`src/rtl/mult_seq_unit_if.sv`:
```
// ============================================================================
// Module   : mult_seq_unit_if
// Brief    : Request/result bundle for the iterative MULT/MULTU unit.
// Revision : 1.0
// ============================================================================
`default_nettype none

interface mult_seq_unit_if #(
  parameter int WIDTH = 32
);
  logic             start;
  logic             is_signed;
  logic [WIDTH-1:0] a;
  logic [WIDTH-1:0] b;
  logic             busy;
  logic             done;
  logic [WIDTH-1:0] hi;
  logic [WIDTH-1:0] lo;

  modport master (
    output start, is_signed, a, b,
    input  busy, done, hi, lo
  );

  modport slave (
    input  start, is_signed, a, b,
    output busy, done, hi, lo
  );
endinterface

`default_nettype wire

```
`src/rtl/mult_seq_unit.sv`:
```
// ============================================================================
// Module   : mult_seq_unit
// Brief    : Shift-add multiplier producing a 2*WIDTH-bit HI/LO product.
// Revision : 1.0
// ============================================================================
`default_nettype none

module mult_seq_unit #(
  parameter int WIDTH = 32
) (
  input  logic           clk,
  input  logic           reset,
  mult_seq_unit_if.slave bus
);

  localparam int             CW       = $clog2(WIDTH) + 1;
  localparam logic [CW-1:0]  C_LAST   = CW'(WIDTH - 1);

  typedef enum logic [1:0] {
    IDLE = 2'd0,
    CALC = 2'd1,
    FIX  = 2'd2
  } state_t;

  state_t           state_q,  state_d;
  logic [CW-1:0]    cnt_q,    cnt_d;
  logic [WIDTH-1:0] acc_hi_q, acc_hi_d;
  logic [WIDTH-1:0] acc_lo_q, acc_lo_d;
  logic [WIDTH-1:0] a_abs_q,  a_abs_d;
  logic             neg_q,    neg_d;
  logic             busy_q,   busy_d;
  logic             done_q,   done_d;
  logic [WIDTH-1:0] hi_q,     hi_d;
  logic [WIDTH-1:0] lo_q,     lo_d;

  logic [WIDTH:0]     w_add;
  logic [2*WIDTH-1:0] w_prod;
  logic [2*WIDTH-1:0] w_fixed;

  always_comb begin
    // Carry-out is kept as the extra MSB so the shift never drops a product bit.
    w_add   = acc_lo_q[0] ? ({1'b0, acc_hi_q} + {1'b0, a_abs_q}) : {1'b0, acc_hi_q};
    w_prod  = {acc_hi_q, acc_lo_q};
    w_fixed = neg_q ? -w_prod : w_prod;

    state_d  = state_q;
    cnt_d    = cnt_q;
    acc_hi_d = acc_hi_q;
    acc_lo_d = acc_lo_q;
    a_abs_d  = a_abs_q;
    neg_d    = neg_q;
    busy_d   = busy_q;
    done_d   = 1'b0;
    hi_d     = hi_q;
    lo_d     = lo_q;

    case (state_q)
      IDLE: begin
        if (bus.start) begin
          a_abs_d  = (bus.is_signed && bus.a[WIDTH-1]) ? -bus.a : bus.a;
          acc_lo_d = (bus.is_signed && bus.b[WIDTH-1]) ? -bus.b : bus.b;
          acc_hi_d = '0;
          neg_d    = bus.is_signed & (bus.a[WIDTH-1] ^ bus.b[WIDTH-1]);
          cnt_d    = '0;
          busy_d   = 1'b1;
          state_d  = CALC;
        end
      end
      CALC: begin
        acc_hi_d = w_add[WIDTH:1];
        acc_lo_d = {w_add[0], acc_lo_q[WIDTH-1:1]};
        cnt_d    = cnt_q + 1'b1;
        if (cnt_q == C_LAST) begin
          state_d = FIX;
        end
      end
      FIX: begin
        hi_d    = w_fixed[2*WIDTH-1:WIDTH];
        lo_d    = w_fixed[WIDTH-1:0];
        done_d  = 1'b1;
        busy_d  = 1'b0;
        state_d = IDLE;
      end
      default: begin
        busy_d  = 1'b0;
        state_d = IDLE;
      end
    endcase
  end

  always_ff @(posedge clk) begin
    if (reset) begin
      state_q  <= IDLE;
      cnt_q    <= '0;
      acc_hi_q <= '0;
      acc_lo_q <= '0;
      a_abs_q  <= '0;
      neg_q    <= 1'b0;
      busy_q   <= 1'b0;
      done_q   <= 1'b0;
      hi_q     <= '0;
      lo_q     <= '0;
    end else begin
      state_q  <= state_d;
      cnt_q    <= cnt_d;
      acc_hi_q <= acc_hi_d;
      acc_lo_q <= acc_lo_d;
      a_abs_q  <= a_abs_d;
      neg_q    <= neg_d;
      busy_q   <= busy_d;
      done_q   <= done_d;
      hi_q     <= hi_d;
      lo_q     <= lo_d;
    end
  end

  assign bus.busy = busy_q;
  assign bus.done = done_q;
  assign bus.hi   = hi_q;
  assign bus.lo   = lo_q;

endmodule

`default_nettype wire

```
`src/flat_wrapper.sv`:
```
// flat-port wrapper written by rule: the top's interface ports become plain ports
module mult_seq_unit_flat 
#(
  parameter int WIDTH = 32
)
  (clk, reset, bus_start, bus_is_signed, bus_a, bus_b, bus_busy, bus_done, bus_hi, bus_lo);
  mult_seq_unit_if #(.WIDTH(WIDTH)) bus_i ();
  input  logic clk;
  input  logic reset;
  input wire logic [$bits(bus_i.start)-1:0] bus_start;
  input wire logic [$bits(bus_i.is_signed)-1:0] bus_is_signed;
  input wire logic [$bits(bus_i.a)-1:0] bus_a;
  input wire logic [$bits(bus_i.b)-1:0] bus_b;
  output wire logic [$bits(bus_i.busy)-1:0] bus_busy;
  output wire logic [$bits(bus_i.done)-1:0] bus_done;
  output wire logic [$bits(bus_i.hi)-1:0] bus_hi;
  output wire logic [$bits(bus_i.lo)-1:0] bus_lo;
  assign bus_i.start = bus_start;
  assign bus_i.is_signed = bus_is_signed;
  assign bus_i.a = bus_a;
  assign bus_i.b = bus_b;
  assign bus_busy = bus_i.busy;
  assign bus_done = bus_i.done;
  assign bus_hi = bus_i.hi;
  assign bus_lo = bus_i.lo;
  mult_seq_unit #(.WIDTH(WIDTH)) u_core (.clk(clk), .reset(reset), .bus(bus_i));
endmodule
```
`config.mk`:
```
export PLATFORM = ihp-sg13g2
export DESIGN_NAME = mult_seq_unit_flat
export DESIGN_NICKNAME = d
export VERILOG_FILES = /design/src/rtl/mult_seq_unit_if.sv /design/src/rtl/mult_seq_unit.sv /design/src/flat_wrapper.sv
export SDC_FILE = /design/constraint.sdc
export NUM_CORES = 1
export LEC_CHECK = 0
export ABC_AREA = 1
export BUFFER_PORTS_ARGS = -buffer_cell sg13g2_buf_4
export CORE_AREA = 20 20 176 296
export CTS_BUF_LIST = sg13g2_buf_4 sg13g2_buf_8 sg13g2_buf_16
export CTS_CLUSTER_SIZE = 6
export DETAILED_ROUTE_END_ITERATION = 16
export DIE_AREA = 0 0 196 316
export PLACE_DENSITY = 0.67
export RECOVER_POWER = 50
export SLEW_MARGIN = 15
export SYNTH_ARGS = -nofsm -noshare
export SYNTH_HDL_FRONTEND = slang
export SYNTH_SLANG_ARGS = --single-unit
```
`constraint.sdc`:
```
create_clock -name clk -period 8.28 [get_ports clk]
set_input_delay 1.656 -clock clk [delete_from_list [all_inputs] [get_ports clk]]
set_output_delay 1.656 -clock clk [all_outputs]
set_load 0.05 [all_outputs]
```
# Word level (Yosys, flattened, before mapping)
# Cells that the tools add are included.
# totals
register_bits,171
inputBits,68
output_inout_bits,66
wordCells,47
# op_classes
n_addsub,5
n_eq_ne,5
n_mux,16
bitwise_logic,3
reduce_logical,8
# ops
cell,n
2-to-1 mux 32 bit,4
one-hot mux 32 bit (2 select lines),2
2-to-1 mux 64 bit,1
negator 32 bit,2
negator 64 bit,1
adder 32 x 32 -> 33 bit,1
2-to-1 mux 33 bit,1
one-hot mux 6 bit (2 select lines),1
AND reduction 2 bit,4
"adder 6 x 1 -> 6 bit, second input constant",1
"equality test 6 x 5 -> 1 bit, second input constant",1
2-to-1 mux 6 bit,1
2-to-1 mux 2 bit,2
one-hot mux 2 bit (2 select lines),1
"equality test 2 x 1 -> 1 bit, second input constant",1
"equality test 2 bit, second input constant",1
logical AND 1 bit,2
logical NOT 2 bit,1
2-to-1 mux 1 bit,2
"inequality test 2 x 1 -> 1 bit, second input constant",1
"inequality test 2 bit, second input constant",1
one-hot mux 1 bit (2 select lines),1
nonzero test 2 bit,1
AND 1 bit,1
2 further kinds,2

# Depth between registers and ports, before layout
# depth
depth_word,4
depth_mapped,37
mapped_depth_nobuf,36

# Worst setup path after synthesis
# OpenSTA, ideal clock, no wires.
# synth_path
path_kind,in2reg
from,input bus_b[2]
to,register u_core.acc_lo_q[31]
setup_ns,0.138
t_arrival_ns,4.118
t_required_ns,8.142
path_slack_ns,4.024
stages,27
path_buffers,0
cell_sequence,inv_1 nand3_1 or2_1 nor2_1 inv_1 nor3_1 nand2_1 or2_1 nor2_1 inv_1 nor3_1 nand2b_1 nor2_1 inv_1 nor2_1 inv_1 nor3_1 nand3b_1 nor2_2 nand3b_1 nor3_1 nand2_1 nor2_2 nand3b_1 o21ai_1 nand3_1 a221oi_1
# synth_via
elab_chain_cells,4
# synth_lines
item,line,text
start: declaration,flat_wrapper.sv:13,input wire logic [$bits(bus_i.b)-1:0] bus_b;
negator 32 bit,mult_seq_unit.sv:61,acc_lo_d = (bus.is_signed && bus.b[WIDTH-1]) ? -bus.b : bus.b;
2-to-1 mux 32 bit,mult_seq_unit.sv:61,
2-to-1 mux 32 bit,mult_seq_unit.sv:59,if (bus.start) begin
one-hot mux 32 bit (2 select lines),mult_seq_unit.sv:57,case (state_q)
end signal: assignment,mult_seq_unit.sv:107,acc_lo_q <= acc_lo_d;
end: declaration,mult_seq_unit.sv:28,"logic [WIDTH-1:0] acc_lo_q, acc_lo_d;"
# Every way passes these cells. The select of a mux whose other input is x is not followed.
# A chain may end at the register's enable or synchronous reset.

# Worst setup path in the final report
# layout_path
from,input bus_a[0]
to,register u_core.a_abs_q[31]
# layout_via
elab_chain_cells,2
# layout_lines
item,line,text
start: declaration,flat_wrapper.sv:12,input wire logic [$bits(bus_i.a)-1:0] bus_a;
negator 32 bit,mult_seq_unit.sv:60,a_abs_d = (bus.is_signed && bus.a[WIDTH-1]) ? -bus.a : bus.a;
2-to-1 mux 32 bit,mult_seq_unit.sv:60,
end signal: assignment,mult_seq_unit.sv:108,a_abs_q <= a_abs_d;
end: declaration,mult_seq_unit.sv:29,"logic [WIDTH-1:0] a_abs_q, a_abs_d;"
# Every way passes these cells.

==> results.sh <==
export IMPL_track_usage=0.0938
export IMPL_path_clk_slew_ps=30
export IMPL_finalPower_uw=2250
export IMPL_cts_tree="built"
export IMPL_grt_setup_unrepaired="no"
export IMPL_irDropWorstVdd_mv=1.68
export IMPL_netlist_area_um2=19800
export IMPL_pwr_density_cell_nw_per_um2=93.4
export IMPL_drv_fanout=1
export IMPL_syn_avg_cell_area_um2=13.5
export IMPL_synth_ff_type="dfrbpq_1"
export IMPL_arrival_ps=4820
export IMPL_ant_nets=0
export IMPL_synthCells=1459
export IMPL_die_area_um2=61900
export IMPL_p_leak_uw=1.24
export IMPL_synth_seq_area_share=0.424
export IMPL_synthMuxAreaShare=0
export IMPL_finalHoldViolCount=0
export IMPL_crit_path_end_kind="flop"
export IMPL_initial_core_util=0.467
export IMPL_yosysMostFrequentCell="nand2_1"
export IMPL_io_buffers=133
export IMPL_cp_max_fo=3
export IMPL_cts_resized=0
export IMPL_grt_pass1_vias=10300
export IMPL_wire_per_inst_um=23.4
export IMPL_clock_sinks=171
export IMPL_fin_skew_ps=6.79
export IMPL_cts_hold_buf=0
export IMPL_slew_violations=0
export IMPL_clk_latency_ps=380
export IMPL_yosysUniqueCellTypes=33
export IMPL_drv_cap=0
export IMPL_drive_gt1_frac=0.0798
export IMPL_remaining_drc_errors=0
export IMPL_setup_viol_count_final=0
export IMPL_synth_seq_cells=171
export IMPL_max_freq_mhz=219
export IMPL_start_kind="primary input"
export IMPL_period_minus_slack_ps=4580
export IMPL_cpMostUsedCell="nand2b_1"
export IMPL_whs_ps=295
export IMPL_nets=1901
export IMPL_synth_common_cells="nand2_1 (286), a21oi_1 (185), dfrbpq_1 (171), inv_1 (135), o21ai_1 (115)"
export IMPL_status="finished with violations"
export IMPL_finalSetupTns_ps=0
export IMPL_hpwl_mm=34.9
export IMPL_core_area_um2=42300
export IMPL_routed_wl_mm=43.1
export IMPL_grt_pass1_wl_mm=67.5
export IMPL_period_share=0.553
export IMPL_dr_wl_metal3_mm=17.3
export IMPL_dp_cells=1782
export IMPL_yosysWarnings=1
export IMPL_h_tree_depth=5
export IMPL_synth_comb_area_leader="simple AND/OR/NAND/NOR gates"
export IMPL_drt_iter0_markers=623
export IMPL_synth_top_area_frac=0.424
export IMPL_synth_xor_area_frac=0.0882
export IMPL_max_stage_delay_ps=260
export IMPL_root_buffer="buf_8"
export IMPL_firstDrtPassIters=4
export IMPL_antennaDiodeCount=0
export IMPL_wl_metal2_mm=23.9
export IMPL_violations="max-fanout violations"
export IMPL_fillCellCount=2483
export IMPL_antenna_found_initial=0
export IMPL_yosys_area_share_simple=0.222
export IMPL_area_growth_pct=22.0
export IMPL_synth_area_leaders="dfrbpq_1 (42%), nand2_1 (11%), a21oi_1 (8.5%), xnor2_1 (6.5%), o21ai_1 (5.3%)"
export IMPL_worst_pin_slew_ps=407
export IMPL_num_vias=10400
export IMPL_die_h_um=316
export IMPL_tap_cells=0
export IMPL_io_pins=134
export IMPL_gp_congestion=0.545
export IMPL_cts_setup_buffers=0
export IMPL_max_slew_margin=0.838
export IMPL_grt_max_degree=17
export IMPL_gr_total_overflow=0
export IMPL_final_cells=1842
export IMPL_slowest_stage="nor4_1"
export IMPL_die_x_um=196
export IMPL_critPathRequiredTime_ps=8520
export IMPL_critical_path_class="in2reg"
export IMPL_vias_per_cell=5.67
export IMPL_synth_top_area_cell="dfrbpq_1"
export IMPL_metal4WireLength_mm=1.84
export IMPL_cts_path_max_buffers=3
export IMPL_num_rows=72
export IMPL_synth_compound_area_share=0.194
export IMPL_hold_path_class="reg2reg"
export IMPL_cts_buffers=49
-- path summary, 6_finish.rpt --
path,start,endpoint,cells past startpoint,slack (ps)
setup / recovery,bus_a[0],u_core.a_abs_q[31],27,3700
hold / removal,u_core.cnt_q[4],u_core.cnt_q[4],2,290
setup reg to reg,u_core.acc_lo_q[0],u_core.bus.hi[30],32,4390
hold reg to reg,u_core.cnt_q[4],u_core.cnt_q[4],2,290
-- power breakdown --
group / total, uW / switching (uW) / internal, uW
sequential: 1180 / 24.3 / 1160
clock: 855 / 277 / 577
combinational: 210 / 128 / 81.3
-- critical path, delay by kind of cell --
family | cells | cell delay (ps)
AND/OR/NAND/NOR | 20 | 2710
buffers and inverters | 5 | 270
AO/OA/AOI/OAI | 2 | 160
-- layout by cell type (no fill, tap or decap), drive strengths merged --
master	netlist	routed
nand3	31	31
nor4	3	3
nor2b	18	18
o21ai	115	115
dlygate4sd2	0	2
tiehi	1	171
a22oi	94	94
and2	3	3
buf	81	281
nand3b	8	8
nand2	293	293
nand2b	32	32
nand4	5	5
xnor2	88	88
or2	2	2
a21o	3	3
inv	139	150
dfrbpq	171	171
nor3	25	25
xor2	32	32
a21oi	187	187
a221oi	1	1
and3	3	3
nor2	124	124
-- final cells by class --
cell class,instances,area (um^2),area share
timing repair buffer,234,2180,0.0907
sequential,171,8380,0.348
clock buffer,49,1500,0.0624
inverter,139,775,0.0322
multi-input combinational,1067,9950,0.413
clock inverter,11,59.9,0.00249
tie,171,1240,0.0515
-- stage by stage --
step | utilization | instance area (um^2) | setup slack, ps
global placement | 0.544 | 23000 | 3350
detailed placement | 0.544 | 23000 | 3280
CTS | 0.581 | 24600 | 3680
finish | 0.569 | 24100 | 3700
global route | 0.569 | 24100 | 3280
floorplan | - | 21000 | 4020
-- layer usage --
metal / GRT usage / share of wire / vias to the layer above
Metal4: 0.00108 / 0.043 / 0
Metal3: 0.133 / 0.40 / 238
Metal1: - / - / 5539
Metal2: 0.256 / 0.56 / 4668
Metal5: 0 / 0 / -
-- cell families (layout without fill, tap and decap cells) --
group           after synthesis  after routing
simple gates                547            547
compound gates              400            400
buf+inv                     220            433
flops                       171            171
xor+xnor                    120            120
other cells                   1            171
-- flip-flops by register name, summed over array words and instances, names as in the netlist --
name	cells
u_core.state_q	2
u_core.bus.hi	32
u_core.cnt_q	6
u_core.a_abs_q	32
u_core.bus.lo	32
u_core.neg_q	1
u_core.bus.done	1
u_core.bus.busy	1
u_core.acc_lo_q	32
u_core.acc_hi_q	32
No activity file was read; power rests on OpenSTA's default activity.
